`src/rtl/adder_vector_recorder.sv`:
```
// rtl/adder_vector_recorder.sv - buffers {a,b,y} adder vectors and drains them as a/b/y word stream
// Optional RECORDER_CHECK_EN: checks y == a+b on every captured sample.
module adder_vector_recorder #(
  parameter int DATA_W = 8,
  parameter int DEPTH  = 25,
  parameter int CNT_W  = 5,
  parameter int ERR_W  = 16
) (
  input  logic              clk,
  input  logic              rst,
  input  logic              in_valid,
  output logic              in_ready,
  input  logic [DATA_W-1:0] in_a,
  input  logic [DATA_W-1:0] in_b,
  input  logic [DATA_W:0]   in_y,
  input  logic              dump_start,
  output logic              dump_valid,
  input  logic              dump_ready,
  output logic [DATA_W:0]   dump_data,
  output logic              dump_done,
  output logic [CNT_W-1:0]  count,
  output logic              full,
  output logic [ERR_W-1:0]  err_count,
  output logic              mismatch
);

  typedef enum logic [1:0] {CAPTURE, DUMP, DONE} state_t;

  state_t             state;
  logic [DATA_W-1:0]  mem_a [DEPTH];
  logic [DATA_W-1:0]  mem_b [DEPTH];
  logic [DATA_W:0]    mem_y [DEPTH];
  logic [CNT_W-1:0]   wr_ptr;
  logic [CNT_W-1:0]   rd_ptr;
  logic [1:0]         sub;
  logic               accept;
  logic [CNT_W-1:0]   count_nxt;
  logic [DATA_W:0]    rd_word;

  assign accept    = (state == CAPTURE) && in_valid && in_ready;
  assign count_nxt = count + CNT_W'(accept);
  assign full      = (count == CNT_W'(DEPTH));

  // Buffer storage has no reset; entries are only read after being written.
  always_ff @(posedge clk) begin
    if (accept) begin
      mem_a[wr_ptr] <= in_a;
      mem_b[wr_ptr] <= in_b;
      mem_y[wr_ptr] <= in_y;
    end
  end

  always_comb begin
    rd_word = '0;
    case (sub)
      2'd0:    rd_word = {1'b0, mem_a[rd_ptr]};
      2'd1:    rd_word = {1'b0, mem_b[rd_ptr]};
      default: rd_word = mem_y[rd_ptr];
    endcase
  end

  always_ff @(posedge clk or posedge rst) begin
    if (rst) begin
      state      <= CAPTURE;
      count      <= '0;
      wr_ptr     <= '0;
      rd_ptr     <= '0;
      sub        <= 2'd0;
      in_ready   <= 1'b1;
      dump_valid <= 1'b0;
      dump_data  <= '0;
      dump_done  <= 1'b0;
    end else begin
      dump_done <= 1'b0;
      case (state)
        CAPTURE: begin
          if (accept) wr_ptr <= wr_ptr + CNT_W'(1);
          count <= count_nxt;
          // A sample accepted alongside dump_start is already counted in count_nxt.
          if (dump_start && (count_nxt != '0)) begin
            state    <= DUMP;
            in_ready <= 1'b0;
            rd_ptr   <= '0;
            sub      <= 2'd0;
          end else begin
            in_ready <= (count_nxt < CNT_W'(DEPTH));
          end
        end
        DUMP: begin
          if (!dump_valid || dump_ready) begin
            if (rd_ptr != count) begin
              dump_valid <= 1'b1;
              dump_data  <= rd_word;
              if (sub == 2'd2) begin
                sub    <= 2'd0;
                rd_ptr <= rd_ptr + CNT_W'(1);
              end else begin
                sub <= sub + 2'd1;
              end
            end else if (dump_valid) begin
              dump_valid <= 1'b0;
              dump_done  <= 1'b1;
              state      <= DONE;
            end
          end
        end
        DONE: begin
          count    <= '0;
          wr_ptr   <= '0;
          rd_ptr   <= '0;
          sub      <= 2'd0;
          in_ready <= 1'b1;
          state    <= CAPTURE;
        end
        default: state <= CAPTURE;
      endcase
    end
  end

`ifdef RECORDER_CHECK_EN
  logic [DATA_W:0] sum;
  assign sum = {1'b0, in_a} + {1'b0, in_b};

  always_ff @(posedge clk or posedge rst) begin
    if (rst) begin
      err_count <= '0;
      mismatch  <= 1'b0;
    end else if (accept && (in_y != sum)) begin
      mismatch <= 1'b1;
      if (err_count != '1) err_count <= err_count + ERR_W'(1);
    end
  end
`else
  assign err_count = '0;
  assign mismatch  = 1'b0;
`endif

endmodule

```
`config.mk`:
```
export PLATFORM = asap7
export DESIGN_NAME = adder_vector_recorder
export DESIGN_NICKNAME = d
export VERILOG_FILES = /design/src/rtl/adder_vector_recorder.sv
export SDC_FILE = /design/constraint.sdc
export NUM_CORES = 1
export LEC_CHECK = 0
export BUFFER_PORTS_ARGS = -buffer_cell BUFx2_ASAP7_75t_R
export CAP_MARGIN = 20
export CORE_ASPECT_RATIO = 1.2
export CORE_UTILIZATION = 63
export CORNER = TC
export DETAILED_ROUTE_END_ITERATION = 8
export GPL_TIMING_DRIVEN = 0
export PLACE_DENSITY = 0.8
export SYNTH_ARGS = -nofsm -noshare
export SYNTH_HDL_FRONTEND = slang
export SYNTH_SLANG_ARGS = --single-unit
```
`constraint.sdc`:
```
# times in ps, capacitances in fF
create_clock -name clk -period 430 [get_ports clk]
set_input_delay 43 -clock clk [delete_from_list [all_inputs] [get_ports clk]]
set_output_delay 43 -clock clk [all_outputs]
set_load 3 [all_outputs]
```
`asap7_excerpts/config.mk`:
```
# From asap7/config.mk (excerpt)
# The design's config.mk overrides what is set with ?=.
export DONT_USE_CELLS          = *x1p*_ASAP7* *xp*_ASAP7*
export DONT_USE_CELLS          += SDF* ICG*
export IO_PLACER_H             ?= M4
export IO_PLACER_V             ?= M5
export PLACE_DENSITY ?= 0.60
export MIN_ROUTING_LAYER       ?= M2
export MIN_CLK_ROUTING_LAYER   ?= M4
export MAX_ROUTING_LAYER       ?= M7
```
`asap7_excerpts/tech.lef`:
```
# From asap7/lef/asap7_tech_1x_201209.lef (excerpt)
LAYER M1
  TYPE ROUTING ;
  DIRECTION VERTICAL ;
  PITCH 0.036 ;
  WIDTH 0.018 ;
END M1
LAYER M2
  TYPE ROUTING ;
  DIRECTION HORIZONTAL ;
  WIDTH 0.018 ;
  PITCH 0.045 0.036 ;
END M2
LAYER M3
  TYPE ROUTING ;
  DIRECTION VERTICAL ;
  PITCH 0.036 ;
  WIDTH 0.018 ;
END M3
LAYER M4
  TYPE ROUTING ;
  DIRECTION HORIZONTAL ;
  PITCH 0.048 ;
  WIDTH 0.024 ;
END M4
LAYER M5
  TYPE ROUTING ;
  DIRECTION VERTICAL ;
  PITCH 0.048 ;
  WIDTH 0.024 ;
END M5
LAYER M6
  TYPE ROUTING ;
  DIRECTION HORIZONTAL ;
  PITCH 0.064 ;
  WIDTH 0.032 ;
END M6
LAYER M7
  TYPE ROUTING ;
  DIRECTION VERTICAL ;
  PITCH 0.064 ;
  WIDTH 0.032 ;
  TYPE ROUTING ;
  DIRECTION VERTICAL ;
END M7
# From asap7/lef/asap7sc7p5t_28_R_1x_220121a.lef (excerpt)
SITE asap7sc7p5t
  CLASS CORE ;
  SIZE 0.054 BY 0.270 ;
END asap7sc7p5t
```
`asap7_excerpts/setRC.tcl`:
```
# From asap7/setRC.tcl (excerpt)
# kohm/um and fF/um, for estimates until the routed wires are extracted.
set_layer_rc -layer M2 -resistance 4.62311E-02 -capacitance 1.84542E-01
set_layer_rc -layer M3 -resistance 3.63251E-02 -capacitance 1.53955E-01
set_layer_rc -layer M4 -resistance 2.03083E-02 -capacitance 1.89434E-01
set_layer_rc -layer M5 -resistance 1.93005E-02 -capacitance 1.71593E-01
set_layer_rc -layer M6 -resistance 1.18619E-02 -capacitance 1.76146E-01
set_layer_rc -layer M7 -resistance 1.25311E-02 -capacitance 1.47030E-01
set_wire_rc -signal -resistance 3.23151E-02 -capacitance 1.73323E-01
set_wire_rc -clock -resistance 5.13971E-02 -capacitance 1.44549E-01
```
`asap7_excerpts/cells.lib`:
```
/* Parts of the Liberty data used for synthesis and timing (excerpt, values as in the source).
   Cells: for some kinds of gate, the type with the most instances after synthesis of run 1. Some
   cells of the worst setup path after layout of run 1 are included. Delay tables are given for some
   arcs of that path, cut to the rows and columns near its slews and loads. Of an arc's conditions,
   only those that set its delay on the path are kept. The other tables are samples, cut to their
   first index points. Units and nominal conditions, the same in each file, are given once.
   Everything else is left out. */
/* asap7/lib/NLDM/asap7sc7p5t_AO_RVT_TT_nldm_211120.lib.gz */
library (asap7sc7p5t_AO_RVT_TT_nldm_211120) {
  delay_model : table_lookup;
  capacitive_load_unit (1,ff);
  leakage_power_unit : "1pW";
  time_unit : "1ps";
  voltage_unit : "1V";
  input_threshold_pct_fall : 50;
  input_threshold_pct_rise : 50;
  nom_temperature : 25;
  nom_voltage : 0.7;
  output_threshold_pct_fall : 50;
  output_threshold_pct_rise : 50;
  slew_lower_threshold_pct_fall : 10;
  slew_lower_threshold_pct_rise : 10;
  slew_upper_threshold_pct_fall : 90;
  slew_upper_threshold_pct_rise : 90;
  operating_conditions (PVT_0P7V_25C) {
    process : 1;
    temperature : 25;
    voltage : 0.7;
  }
  lu_table_template (delay_template_7x7_x1) {
    variable_1 : input_net_transition;
    variable_2 : total_output_net_capacitance;
  }
  cell (AO21x1_ASAP7_75t_R) {
    area : 0.08748;
    leakage_power () {
      value : 121.333;
    }
    pin (Y) {
      direction : output;
      function : "(A1 * A2) + (B)";
      max_capacitance : 46.08;
    }
    pin (A1) {
      direction : input;
      capacitance : 0.556025;
      rise_capacitance : 0.556025;
      fall_capacitance : 0.547479;
    }
    pin (A2) {
      direction : input;
      capacitance : 0.57002;
      rise_capacitance : 0.57002;
      fall_capacitance : 0.56961;
    }
    pin (B) {
      direction : input;
      capacitance : 0.570737;
      rise_capacitance : 0.56451;
      fall_capacitance : 0.570737;
    }
  }
  cell (AOI22x1_ASAP7_75t_R) {
    area : 0.1458;
    pin (Y) {
      direction : output;
      function : "(!A1 * !B1) + (!A1 * !B2) + (!A2 * !B1) + (!A2 * !B2)";
      max_capacitance : 46.08;
      timing () {
        related_pin : "B1";
        timing_sense : negative_unate;
        timing_type : combinational;
        when : "(!A1 * A2 * B2)";
        cell_rise (delay_template_7x7_x1) {
          index_1 ("10, 20, 40, 80");
          index_2 ("0.72, 1.44, 2.88");
          values ( \
            "13.9653, 16.807, 22.4304", \
            "16.6124, 19.5234, 25.144", \
            "20.7776, 24.1448, 30.409", \
            "26.5023, 30.847, 38.2892" \
          );
        }
      }
    }
    pin (A1) {
      direction : input;
      capacitance : 1.07125;
      rise_capacitance : 1.07125;
      fall_capacitance : 1.05369;
    }
    pin (A2) {
      direction : input;
      capacitance : 1.20547;
      rise_capacitance : 1.20541;
      fall_capacitance : 1.20547;
    }
    pin (B1) {
      direction : input;
      capacitance : 0.977455;
      rise_capacitance : 0.977455;
      fall_capacitance : 0.976512;
    }
    pin (B2) {
      direction : input;
      capacitance : 1.12135;
      rise_capacitance : 1.10734;
      fall_capacitance : 1.12135;
    }
  }
}
/* asap7/lib/NLDM/asap7sc7p5t_INVBUF_RVT_TT_nldm_220122.lib.gz */
library (asap7sc7p5t_INVBUF_RVT_TT_nldm_211120) {
  lu_table_template (delay_template_7x7_x1) {
    variable_1 : input_net_transition;
    variable_2 : total_output_net_capacitance;
  }
  cell (BUFx6f_ASAP7_75t_R) {
    area : 0.1458;
    pin (Y) {
      direction : output;
      function : "A";
      max_capacitance : 184.32;
      timing () {
        related_pin : "A";
        timing_sense : positive_unate;
        timing_type : combinational;
        cell_rise (delay_template_7x7_x1) {
          index_1 ("40, 80");
          index_2 ("5.76, 11.52, 23.04");
          values ( \
            "27.1907, 31.4782, 39.4574", \
            "34.1041, 38.4662, 46.4557" \
          );
        }
      }
    }
    pin (A) {
      direction : input;
      capacitance : 1.20287;
      rise_capacitance : 1.20169;
      fall_capacitance : 1.20287;
    }
  }
}
/* asap7/lib/NLDM/asap7sc7p5t_OA_RVT_TT_nldm_211120.lib.gz */
library (asap7sc7p5t_OA_RVT_TT_nldm_211120) {
  lu_table_template (delay_template_7x7_x1) {
    variable_1 : input_net_transition;
    variable_2 : total_output_net_capacitance;
  }
  cell (OA33x2_ASAP7_75t_R) {
    area : 0.1458;
    pin (Y) {
      direction : output;
      function : "(A1 * B1) + (A1 * B2) + (A1 * B3) + (A2 * B1) + (A2 * B2) + (A2 * B3) + (A3 * B1) + (A3 * B2) + (A3 * B3)";
      max_capacitance : 92.16;
      timing () {
        related_pin : "A3";
        timing_sense : positive_unate;
        timing_type : combinational;
        when : "(!A1 * !A2 * B1 * B2 * !B3)";
        cell_fall (delay_template_7x7_x1) {
          index_1 ("10, 20");
          index_2 ("1.44, 2.88, 5.76, 11.52");
          values ( \
            "40.7763, 45.2667, 52.3284, 63.842", \
            "43.2852, 47.7707, 54.8272, 66.3339" \
          );
        }
      }
    }
    pin (A1) {
      direction : input;
      capacitance : 0.515753;
      rise_capacitance : 0.514662;
      fall_capacitance : 0.515753;
    }
    pin (A2) {
      direction : input;
      capacitance : 0.48583;
      rise_capacitance : 0.485662;
      fall_capacitance : 0.48583;
    }
    pin (A3) {
      direction : input;
      capacitance : 0.550441;
      rise_capacitance : 0.550441;
      fall_capacitance : 0.542325;
    }
    pin (B1) {
      direction : input;
      capacitance : 0.548862;
      rise_capacitance : 0.542204;
      fall_capacitance : 0.548862;
    }
    pin (B2) {
      direction : input;
      capacitance : 0.529477;
      rise_capacitance : 0.523127;
      fall_capacitance : 0.529477;
    }
    pin (B3) {
      direction : input;
      capacitance : 0.585068;
      rise_capacitance : 0.585068;
      fall_capacitance : 0.585057;
    }
  }
}
/* asap7/lib/NLDM/asap7sc7p5t_SEQ_RVT_TT_nldm_220123.lib */
library (asap7sc7p5t_SEQ_RVT_TT_nldm_220123) {
  lu_table_template (delay_template_7x7) {
    variable_1 : input_net_transition;
    variable_2 : total_output_net_capacitance;
  }
  power_lut_template (passive_power_template_7x1) {
    variable_1 : input_transition_time;
  }
  cell (DFFASRHQNx1_ASAP7_75t_R) {
    area : 0.37908;
    pin (QN) {
      direction : output;
      function : "IQN";
      max_capacitance : 46.08;
      timing () {
        related_pin : "CLK";
        timing_sense : non_unate;
        timing_type : rising_edge;
        cell_rise (delay_template_7x7) {
          index_1 ("10, 20");
          index_2 ("1.44, 2.88, 5.76, 11.52");
          values ( \
            "58.1956, 66.7304, 80.8384, 105.117", \
            "61.5683, 70.0939, 84.197, 108.496" \
          );
        }
      }
    }
    pin (CLK) {
      direction : input;
      capacitance : 0.462899;
      rise_capacitance : 0.462899;
      fall_capacitance : 0.461096;
    }
    pin (D) {
      direction : input;
      capacitance : 0.561679;
      rise_capacitance : 0.561679;
      fall_capacitance : 0.558755;
    }
    pin (RESETN) {
      direction : input;
      capacitance : 0.73979;
      rise_capacitance : 0.73979;
      fall_capacitance : 0.737324;
    }
    pin (SETN) {
      direction : input;
      capacitance : 1.07945;
      rise_capacitance : 1.07724;
      fall_capacitance : 1.07945;
    }
    ff (IQN,IQNN) {
      clear : "!SETN";
      clocked_on : "CLK";
      next_state : "!D";
      preset : "!RESETN";
    }
  }
  cell (DFFHQNx1_ASAP7_75t_R) {
    area : 0.2916;
    leakage_power () {
      value : 229.737;
    }
    pin (QN) {
      direction : output;
      function : "IQN";
      max_capacitance : 46.08;
    }
    pin (CLK) {
      direction : input;
      capacitance : 0.474736;
      rise_capacitance : 0.474467;
      fall_capacitance : 0.474736;
      internal_power () {
        when : "(!D * !QN)";
        fall_power (passive_power_template_7x1) {
          index_1 ("5, 10");
          values ( \
            "0.573837, 0.570405" \
          );
        }
      }
    }
    pin (D) {
      direction : input;
      capacitance : 0.558822;
      rise_capacitance : 0.558822;
      fall_capacitance : 0.555706;
    }
    ff (IQN,IQNN) {
      clocked_on : "CLK";
      next_state : "!D";
    }
  }
}
/* asap7/lib/NLDM/asap7sc7p5t_SIMPLE_RVT_TT_nldm_211120.lib.gz */
library (asap7sc7p5t_SIMPLE_RVT_TT_nldm_211120) {
  lu_table_template (delay_template_7x7_x1) {
    variable_1 : input_net_transition;
    variable_2 : total_output_net_capacitance;
  }
  cell (NOR2x1_ASAP7_75t_R) {
    area : 0.08748;
    leakage_power () {
      value : 82.0628;
    }
    pin (Y) {
      direction : output;
      function : "(!A * !B)";
      max_capacitance : 46.08;
      timing () {
        related_pin : "A";
        timing_sense : negative_unate;
        timing_type : combinational;
        cell_fall (delay_template_7x7_x1) {
          index_1 ("5, 10, 20, 40");
          index_2 ("5.76, 11.52");
          values ( \
            "25.5098, 44.2262", \
            "27.2421, 45.9406", \
            "30.6636, 49.3392", \
            "37.7846, 56.781" \
          );
        }
      }
    }
    pin (A) {
      direction : input;
      capacitance : 1.00136;
      rise_capacitance : 0.963743;
      fall_capacitance : 1.00136;
    }
    pin (B) {
      direction : input;
      capacitance : 1.01718;
      rise_capacitance : 1.01718;
      fall_capacitance : 1.01471;
    }
  }
  cell (OR3x1_ASAP7_75t_R) {
    area : 0.08748;
    pin (Y) {
      direction : output;
      function : "(A) + (B) + (C)";
      max_capacitance : 46.08;
      timing () {
        related_pin : "B";
        timing_sense : positive_unate;
        timing_type : combinational;
        cell_fall (delay_template_7x7_x1) {
          index_1 ("10, 20, 40, 80");
          index_2 ("1.44, 2.88, 5.76");
          values ( \
            "32.1562, 38.094, 48.3869", \
            "34.5532, 40.4876, 50.7821", \
            "39.0772, 45.0603, 55.3883", \
            "46.0072, 52.2006, 62.8343" \
          );
        }
      }
    }
    pin (A) {
      direction : input;
      capacitance : 0.591509;
      rise_capacitance : 0.591509;
      fall_capacitance : 0.589412;
    }
    pin (B) {
      direction : input;
      capacitance : 0.553062;
      rise_capacitance : 0.541743;
      fall_capacitance : 0.553062;
    }
    pin (C) {
      direction : input;
      capacitance : 0.553348;
      rise_capacitance : 0.540973;
      fall_capacitance : 0.553348;
    }
  }
}
```
Use of the excerpt's cells after synthesis of run 1 --
Cells by type:
- AO21x1 | number 840, area of all instances 73.483 µm²
- NOR2x1 | number 632, area of all instances 55.287 µm²
- DFFHQNx1 | number 625, area of all instances 182.250 µm²
- OR3x1 | number 49, area of all instances 4.287 µm²
- DFFASRHQNx1 | number 31, area of all instances 11.751 µm²
- BUFx6f | number 16, area of all instances 2.333 µm²
- AOI22x1 | number 14, area of all instances 2.041 µm²
- OA33x2 | number 5, area of all instances 0.729 µm²
- types not in the excerpt (38) | number 1215, area of all instances 109.831 µm²
- total | number 3427, area of all instances 441.993 µm²

Cell delays on the worst setup path of the routed design of run 1 --
With extracted wires. A load is pins plus wire; the timer also models wire resistance, so a delay can differ from the table's value at that load.
Launch: path kind reg2reg, launch clock arrival 93.5 ps
Arcs:
- DFFASRHQNx1 | pins CLK to QN, edges rise to rise, wire delay to the input 0.0 ps, slew at the input 18.1 ps, fanout 5, load 5.55 fF, arc delay 82.1 ps, arrival at the output 175.7 ps
- BUFx6f | pins A to Y, edges rise to rise, wire delay to the input 0.9 ps, slew at the input 63.4 ps, fanout 10, load 8.25 fF, arc delay 32.8 ps, arrival at the output 209.3 ps
- NOR2x1 | pins A to Y, edges rise to fall, wire delay to the input 1.2 ps, slew at the input 18.8 ps, fanout 8, load 10.37 fF, arc delay 43.7 ps, arrival at the output 254.3 ps
- BUFx2 | pins A to Y, edges fall to fall, wire delay to the input 3.7 ps, slew at the input 81.5 ps, fanout 10, load 12.63 fF, arc delay 58.7 ps, arrival at the output 316.8 ps
- AO22x1 | pins A1 to Y, edges fall to fall, wire delay to the input 1.4 ps, slew at the input 51.6 ps, fanout 1, load 2.27 fF, arc delay 42.8 ps, arrival at the output 361.0 ps
- OR3x1 | pins B to Y, edges fall to fall, wire delay to the input 0.6 ps, slew at the input 22.8 ps, fanout 1, load 2.72 fF, arc delay 40.0 ps, arrival at the output 401.7 ps
- OA211x2 | pins B to Y, edges fall to fall, wire delay to the input 1.1 ps, slew at the input 28.0 ps, fanout 1, load 0.66 fF, arc delay 41.0 ps, arrival at the output 443.7 ps
- OA33x2 | pins A3 to Y, edges fall to fall, wire delay to the input 0.0 ps, slew at the input 12.7 ps, fanout 1, load 3.28 fF, arc delay 46.7 ps, arrival at the output 490.4 ps
- AOI22x1 | pins B1 to Y, edges fall to rise, wire delay to the input 0.8 ps, slew at the input 24.3 ps, fanout 1, load 0.73 fF, arc delay 17.5 ps, arrival at the output 508.8 ps
End of the path: arrival time 508.8 ps, data required time 502.0 ps, path slack -6.8 ps

==> Implementation_results.wiki, run 1 <==
{| class="wikitable"
! Metric !! Value
|-
| Yosys top cell area share || between 40% and 50%
|-
| DRC viols || 0
|-
| Core utilization of the finished layout || 67.8%
|-
| Wire length on M2 || ~3900 um
|-
| Total clock sinks || 656
|-
| Setup_tns || -18.3 ps
|-
| Total of warnings raised by yosys || 1
|-
| Die Height || about 31 um
|-
| Clock transition at path regs || around 22 ps
|-
| CP Capture Type || register
|-
| Number of I/O pins || between 60 and 70
|-
| Number of buffers created by CTS || 35
|-
| Sequential group share of total power || a little under two fifths
|-
| Final worst-path setup slack || -6.79 ps
|-
| Main area contributors after synthesis || DFFHQNx1_ASAP7_75t_R, AO21x1_ASAP7_75t_R, NOR2x1_ASAP7_75t_R
|-
| TritonCTS clock tree || built
|-
| Number of failing hold endpoints at the final stage || 0
|-
| Flip-flop and latch count after synthesis || ~660
|-
| Cell taking the most area after synthesis || DFFHQNx1_ASAP7_75t_R
|-
| Leading cell type by number of instances after synthesis || AO21x1_ASAP7_75t_R
|-
| Antenna diode count || 0
|-
| Maximum clock frequency || roughly 2.3 GHz
|-
| CTS Buffer Depth || 3
|-
| Synthesis-to-finish area growth || 7.01%
|-
| Clock Tree Root || BUFx8_ASAP7_75t_R
|-
| Switching Power || between 2 and 2.5 mW
|-
| Worst min path class || in -> reg
|-
| Placeable core region || roughly 700 sq um
|-
| Final antenna-violating net count || 0
|-
| Via density || slightly below 9
|-
| Least-Margin Pin Slew || ~290 ps
|-
| Overflow left after global routing || 0
|-
| Internal power component || 3.77 mW
|-
| Fill cell instance count of the final layout || 3,628
|-
| Distinct cell type count after synthesis || 46
|-
| Status || finished, violations left
|-
| Sequential area share after synthesis || between 40% and 50%
|-
| RSZ-0062 raised after global routing || false
|-
| Number of cells after detailed placement || 3,734
|-
| Detail Placement HPWL || approximately 10,000 um
|-
| Clock network power share || a little under a quarter
|-
| Synth top cells by count || AO21x1_ASAP7_75t_R, NOR2x1_ASAP7_75t_R, DFFHQNx1_ASAP7_75t_R
|-
| Post-Syn Area || 442 sq um
|-
| Max Cap Violations || 0
|-
| Input/output buffers || between 40 and 50
|-
| Maximum number of pins on one net before global-route repair || 32
|-
| Required time worst endpoint || 502 ps
|-
| Top layer in use || M7
|-
| Startpoint type of the worst setup path || register
|-
| Final standard cell count with taps included and fillers excluded || between 3,000 and 4,000
|-
| Average cell area after synthesis || 0.129 sq um
|-
| Vias in the first global route || between 20,000 and 30,000
|-
| Leakage power of the design || 457 nW
|-
| Row count || 107
|-
| Level count of the clock H-tree || 2
|-
| Final clock period utilization by the worst path || 102%
|-
| Clk_skew || about 13 ps
|-
| Initial detailed-routing violation count || approximately 930
|-
| Share of async-settable or async-resettable flops after synthesis || 4.73%
|-
| Net switching share of the total power || 36.3%
|-
| GRT Resource Usage Total || between 20% and 30%
|-
| First-pass iteration count of the detailed router || 6
|-
| First-pass GRT wire length || ~20,000 um
|-
| DP Worst Slack || 6.84 ps
|-
| Final critical-path required period || 437 ps
|-
| Power consumption || ~5.9 mW
|-
| Worst-path fanout max || 10
|-
| Vias post-DR || between 30,000 and 40,000
|-
| Routability-driven placement congestion ratio || roughly 0.74
|-
| Die footprint || about 800 sq um
|-
| Share of cells above drive strength 1 || between 20% and 30%
|-
| Primary flip-flop cell chosen by synthesis mapping || DFFHQNx1_ASAP7_75t_R
|-
| Synth Instances || roughly 3,400
|-
| P per Cell Area || ~13,000 nW/um^2
|-
| Violated checks || setup timing
|-
| Routed wire per std cell || between 3 and 4 um
|-
| Setup-failing EPs final || 4
|-
| Chip width || 26.2 um
|-
| Combinational cell fraction of total power || between 30% and 40%
|-
| Final #Nets || about 3,600
|-
| Arrival time at the worst endpoint || approximately 510 ps
|-
| Total routed wirelength || between 10,000 and 15,000 um
|-
| Number of pins exceeding their max-slew limit in the final report || 0
|-
| Clock Latency Late Sink || 102 ps
|-
| Amount of wire on M3 after detailed routing || roughly 6600 um
|-
| Total M4 wirelength after detailed routing || 2570 um
|-
| Worst-case vdd ir drop || around 5.6 mV
|-
| Worst-case headroom to the max-slew limit || under 10%
|-
| Starting utilization of the core area || 63.4%
|-
| Critical Setup Path Class || reg -> reg
|}
==> critical path: stages, from the launching register on <==
cell                     delay, ps
DFFASRHQNx1_ASAP7_75t_R         82
BUFx6f_ASAP7_75t_R              33
NOR2x1_ASAP7_75t_R              44
BUFx2_ASAP7_75t_R               59
AO22x1_ASAP7_75t_R              43
OR3x1_ASAP7_75t_R               40
OA211x2_ASAP7_75t_R             41
OA33x2_ASAP7_75t_R              47
AOI22x1_ASAP7_75t_R             18
==> per-stage QoR <==
step | hold slack (ps) | area (sq um)
floorplan | 51.2 | 444
global placement | 57.9 | 454
detailed placement | 57.7 | 454
CTS | 0.174 | 473
global route | 0.212 | 473
finish | 0.294 | 473
==> kinds of logic after synthesis <==
family | Yosys count | share of synthesized area [%]
AO/OA/AOI/OAI | 1176 | 26.0
XOR/XNOR | 7 | 0.257
buffers and inverters | 479 | 7.74
flip-flops | 656 | 43.9
other | 2 | 0.0198
AND/OR/NAND/NOR | 1107 | 22.1
==> power groups by stage <==
| stage | Clock [mW] | Sequential, mW | Combinational [mW] |
|---|---|---|---|
| after global routing | 1.40 | 2.27 | 2.30 |
| final | 1.37 | 2.26 | 2.29 |
| after CTS | 1.35 | 2.26 | 2.21 |
| after global placement | 0 | 2.32 | 2.18 |
| after detailed placement | 0 | 2.32 | 2.19 |
| after floorplan | 0 | 2.30 | 1.64 |
==> cell usage in the layout, fill, tap and decap left out, drive strengths merged, types with 3 or more instances in the layout <==
cell,instances
AO21,840
NOR2,632
DFFHQN,625
BUF,484
AND2,203
INV,158
NAND2,151
OA211,146
OA21,52
OR3,49
OAI21,42
AND3,33
DFFASRHQN,31
TIEHI,31
AO22,22
AO222,22
TIELO,17
OR2,16
AOI22,14
AOI21,10
AO221,9
AO33,7
AND4,7
OR4,6
OA33,5
XOR2,5
OR5,5
NOR3,3
==> final cells by class <==
type	count	area, sq um	share of cell area [%]
plain buffers	332	27.7	5.86
clock buffers	50	14.2	3.01
clock inverters	11	1.04	0.219
inverters	147	6.49	1.37
multi-input cells	2290	214	45.2
flip-flops and latches	656	194	41.0
well taps	214	6.24	1.32
tie cells	48	2.10	0.444
repair buffers	102	7.45	1.58
==> worst paths after layout <==
path / to / slack, ps / start / cells after the start
max: dump_data[4] / -7 / rd_ptr[1] / 8
min: mem_b[23][5] / 0.3 / in_b[5] / 3
max reg2reg: dump_data[4] / -7 / rd_ptr[1] / 8
min reg2reg: dump_data[1] / 57 / dump_data[1] / 1
max in group asynchronous: in_ready / 306 / rst / 2
min in group asynchronous: count[2] / 17 / rst / 2
==> sequential cells by signal (all words and copies together), names as in the netlist, 5 cells and up <==
register,cells
mem_y,225
mem_a,200
mem_b,200
dump_data,9
count,5
rd_ptr,5
wr_ptr,5
==> timing repair <==
action | in CTS | in global routing
setup endpoints to repair | 0 | 2
setup buffers | 0 | 1
hold endpoints to repair | 127 | 3
resized for setup | 0 | 1
hold buffers | 52 | 2
==> metal layers <==
layer	vias to the layer above	global-route usage, %
M1	11760	-
M2	18163	41.7
M3	3627	41.0
M4	574	9.02
M5	33	9.25
M6	12	0.273
M7	-	0.581
(Power assumes the default switching activity.)
==> run 2: changes to the inputs <==
Settings changed: CORE_ASPECT_RATIO 1.2 to 0.7.
==> run 2 against run 1 <==
Net effect:
- non-clock buffer count down 1
- the flow finishes with violations (hold timing, setup timing)
- wire length up 4.3%
- register-to-register slack better by 6 ps
- largest power group unchanged
- sequential cell count unchanged
- combinational power up 3%
- cell count down 0.31%
==> Implementation_results.wiki, run 2 (same netlist as run 1, synthesis figures left out) <==
{| class="wikitable"
! Metric !! Value
|-
| DP Worst Slack || 0.833 ps (-6.01 ps)
|-
| Power consumption || 5.97 mW (+0.81%)
|-
| Worst-case headroom to the max-slew limit || 70.8% (+62 points)
|-
| DRC viols || 0 (unchanged)
|-
| Final worst hold slack || -1.12 ps (-1.41 ps)
|-
| Routability-driven placement congestion ratio || 0.734 (-1.0%)
|-
| Number of failing hold endpoints at the final stage || 1 (+1)
|-
| TritonCTS clock tree || built
|-
| Grt M3 use || 37.3% (-3.7 points)
|-
| Starting utilization of the core area || 64.0% (+0.59 points)
|-
| Share of cells above drive strength 1 || 26.4% (-0.048 points)
|-
| Setup_tns || -1.69 ps (+16.7 ps)
|-
| Final non-filler cell area || 473 sq um (about the same)
|-
| Global-route track usage on M4 || 16.0% (+7.0 points)
|-
| Required time worst endpoint || 508 ps (+6 ps)
|-
| Final standard cell count with taps included and fillers excluded || 3,838 (-0.31%)
|-
| Overflow left after global routing || 0 (unchanged)
|-
| Core utilization of the finished layout || 68.4% (+0.61 points)
|-
| Critical Setup Path Class || reg -> reg
|-
| Slowest stage cell, crit path || DFFASRHQNx1_ASAP7_75t_R
|-
| Leading cell type in the layout, fill and taps excluded || AO21x1_ASAP7_75t_R
|-
| Worst-path fanout max || 10 (unchanged)
|-
| Commonest cells after routing, fill and taps aside || AO21x1_ASAP7_75t_R, NOR2x1_ASAP7_75t_R, DFFHQNx1_ASAP7_75t_R, BUFx2_ASAP7_75t_R, AND2x2_ASAP7_75t_R
|-
| Top reg by flops || mem_y
|-
| Initial detailed-routing violation count || 1,069 (+15%)
|-
| Chip width || 33.7 um (+29%)
|-
| CTS Buffer Depth || 3 (unchanged)
|-
| Leading registers by flop count || mem_y: 225 flops, mem_a: 200 flops, mem_b: 200 flops
|-
| Leakage power of the design || 457 nW (about the same)
|-
| Fill cell instance count of the final layout || 3,406 (-6.1%)
|-
| Max Cap Violations || 0 (unchanged)
|-
| Number of buffers created by CTS || 34 (-2.9%)
|-
| Final worst-path setup slack || -1.03 ps (+5.76 ps)
|-
| Level count of the clock H-tree || 2 (unchanged)
|-
| Final clock period utilization by the worst path || 100% (-1.3 points)
|-
| Number of flip-flops in the largest register || 225 (unchanged)
|-
| Vias post-DR || 35,319 (+3.4%)
|-
| Die footprint || 813 sq um (+0.16%)
|-
| Synthesis-to-finish area growth || 6.98% (about the same)
|-
| Status || finished, violations left
|-
| Clock transition at path regs || 22 ps (about the same)
|-
| Input/output buffers || 47 (unchanged)
|-
| Antenna diode count || 0 (unchanged)
|-
| Worst min path class || in -> reg
|-
| Maximum number of pins on one net before global-route repair || 32 (unchanged)
|-
| Maximum clock frequency || 2.32 GHz (+1.3%)
|-
| Least-Margin Pin Slew || 93.4 ps (-199 ps)
|-
| Total clock sinks || 656 (unchanged)
|-
| Worst-case vdd ir drop || 6.28 mV (+12%)
|-
| Clk_skew || 10.1 ps (-2.71 ps)
|-
| Final critical-path required period || 431 ps (-5.76 ps)
|-
| Placeable core region || 691 sq um (-0.93%)
|-
| Number of pins exceeding their max-slew limit in the final report || 0 (unchanged)
|-
| Row count || 81 (-24%)
|-
| Setup-failing EPs final || 2 (-2)
|-
| First-pass GRT wire length || 20,100 um (+2.6%)
|-
| GRT Resource Usage Total || 21.0% (+0.40 points)
|-
| Violated checks || hold timing, setup timing
|-
| Clock Tree Root || BUFx8_ASAP7_75t_R
|-
| Routed wire per std cell || 3.87 um (+4.6%)
|-
| Total routed wirelength || 14,900 um (+4.3%)
|-
| Via density || 9.20 (+3.7%)
|-
| M2 Use GR || 45.8% (+4.1 points)
|-
| Post-CTS resize count || 0 (unchanged)
|-
| Detail Placement HPWL || 10,600 um (+2.8%)
|-
| Global route hottest layer || M2
|-
| Delay of the slowest critical-path stage || 62 ps (-21 ps)
|-
| Final antenna-violating net count || 0 (unchanged)
|-
| Number of cells after detailed placement || 3,723 (-0.29%)
|-
| RSZ-0062 raised after global routing || false
|-
| Final #Nets || 3,640 (-0.055%)
|-
| P per Cell Area || 12,600 nW/um^2 (+0.85%)
|-
| Clock Latency Late Sink || 100 ps (-2 ps)
|-
| CP Capture Type || register
|-
| Vias in the first global route || 29,512 (-0.21%)
|-
| Die Height || 24.2 um (-22%)
|-
| Arrival time at the worst endpoint || 509 ps (about the same)
|-
| Startpoint type of the worst setup path || register
|-
| Post-placement cell area || 453 sq um (about the same)
|-
| Number of I/O pins || 65 (unchanged)
|-
| First-pass iteration count of the detailed router || 6 (unchanged)
|-
| Series of cell instances along the critical path || BUFx3, NOR2x1, BUFx2, AO22x1, OR3x1, OA211x2, OA33x2, AOI22x1
|}
## run 2: cell count changes in the layout (fill, tap and decap cells not counted), moves of 2 or more
cell,change
BUFx16f_ASAP7_75t_R,+2
INVx6_ASAP7_75t_R,+2
BUFx10_ASAP7_75t_R,-2
INVx5_ASAP7_75t_R,-2
BUFx2_ASAP7_75t_R,-4
BUFx6f_ASAP7_75t_R,+2
BUFx4f_ASAP7_75t_R,+2
## run 2: cell type report
class / instances / area, sq um / share of cell area (%)
clock inverter: 12 / 1.36 / 0.287
timing repair buffer: 101 / 7.79 / 1.65
sequential: 656 / 194 / 41.0
clock buffer: 49 / 13.8 / 2.91
inverter: 147 / 6.47 / 1.37
buffer: 332 / 27.7 / 5.86
multi-input combinational: 2290 / 214 / 45.2
tap: 203 / 5.92 / 1.25
tie: 48 / 2.10 / 0.444
## run 2: critical path: cells and delay by family, from the launching register on
| kind | cells | cell delay, ps |
|---|---|---|
| flops | 1 | 62 |
| buf+inv | 2 | 94 |
| simple gates | 2 | 92 |
| compound gates | 4 | 148 |
## run 2: what timing repair did
action / in CTS / in global routing
setup buffers: 2 / 1
setup endpoints to repair: 1 / 2
pin swaps: 0 / 0
endpoints found under the hold margin: 127 / 21
hold buffers: 44 / 5
gates cloned: 0 / 0
## run 2: final timing paths
path / slack, ps / from / cells after the start / end
worst max-delay path: -1 / rd_ptr[2] / 8 / dump_data[3]
worst min-delay path: -1 / in_b[6] / 3 / mem_b[21][6]
worst max register to register: -1 / rd_ptr[2] / 8 / dump_data[3]
worst min register to register: 58 / dump_data[4] / 1 / dump_data[4]
max in group asynchronous: 342 / rst / 7 / in_ready
min in group asynchronous: 14 / rst / 6 / dump_data[7]
## run 2: report_power, final
part | switching [mW] | total, mW | internal, mW
sequential | 0.143 | 2.26 | 2.11
clock | 0.662 | 1.35 | 0.693
combinational | 1.41 | 2.35 | 0.945
## run 2: layer usage
layer	share of wire (%)	wire, um
M2	29	4290
M3	42	6170
M4	25	3690
M5	3.6	531
M6	1.1	164
M7	0.081	12
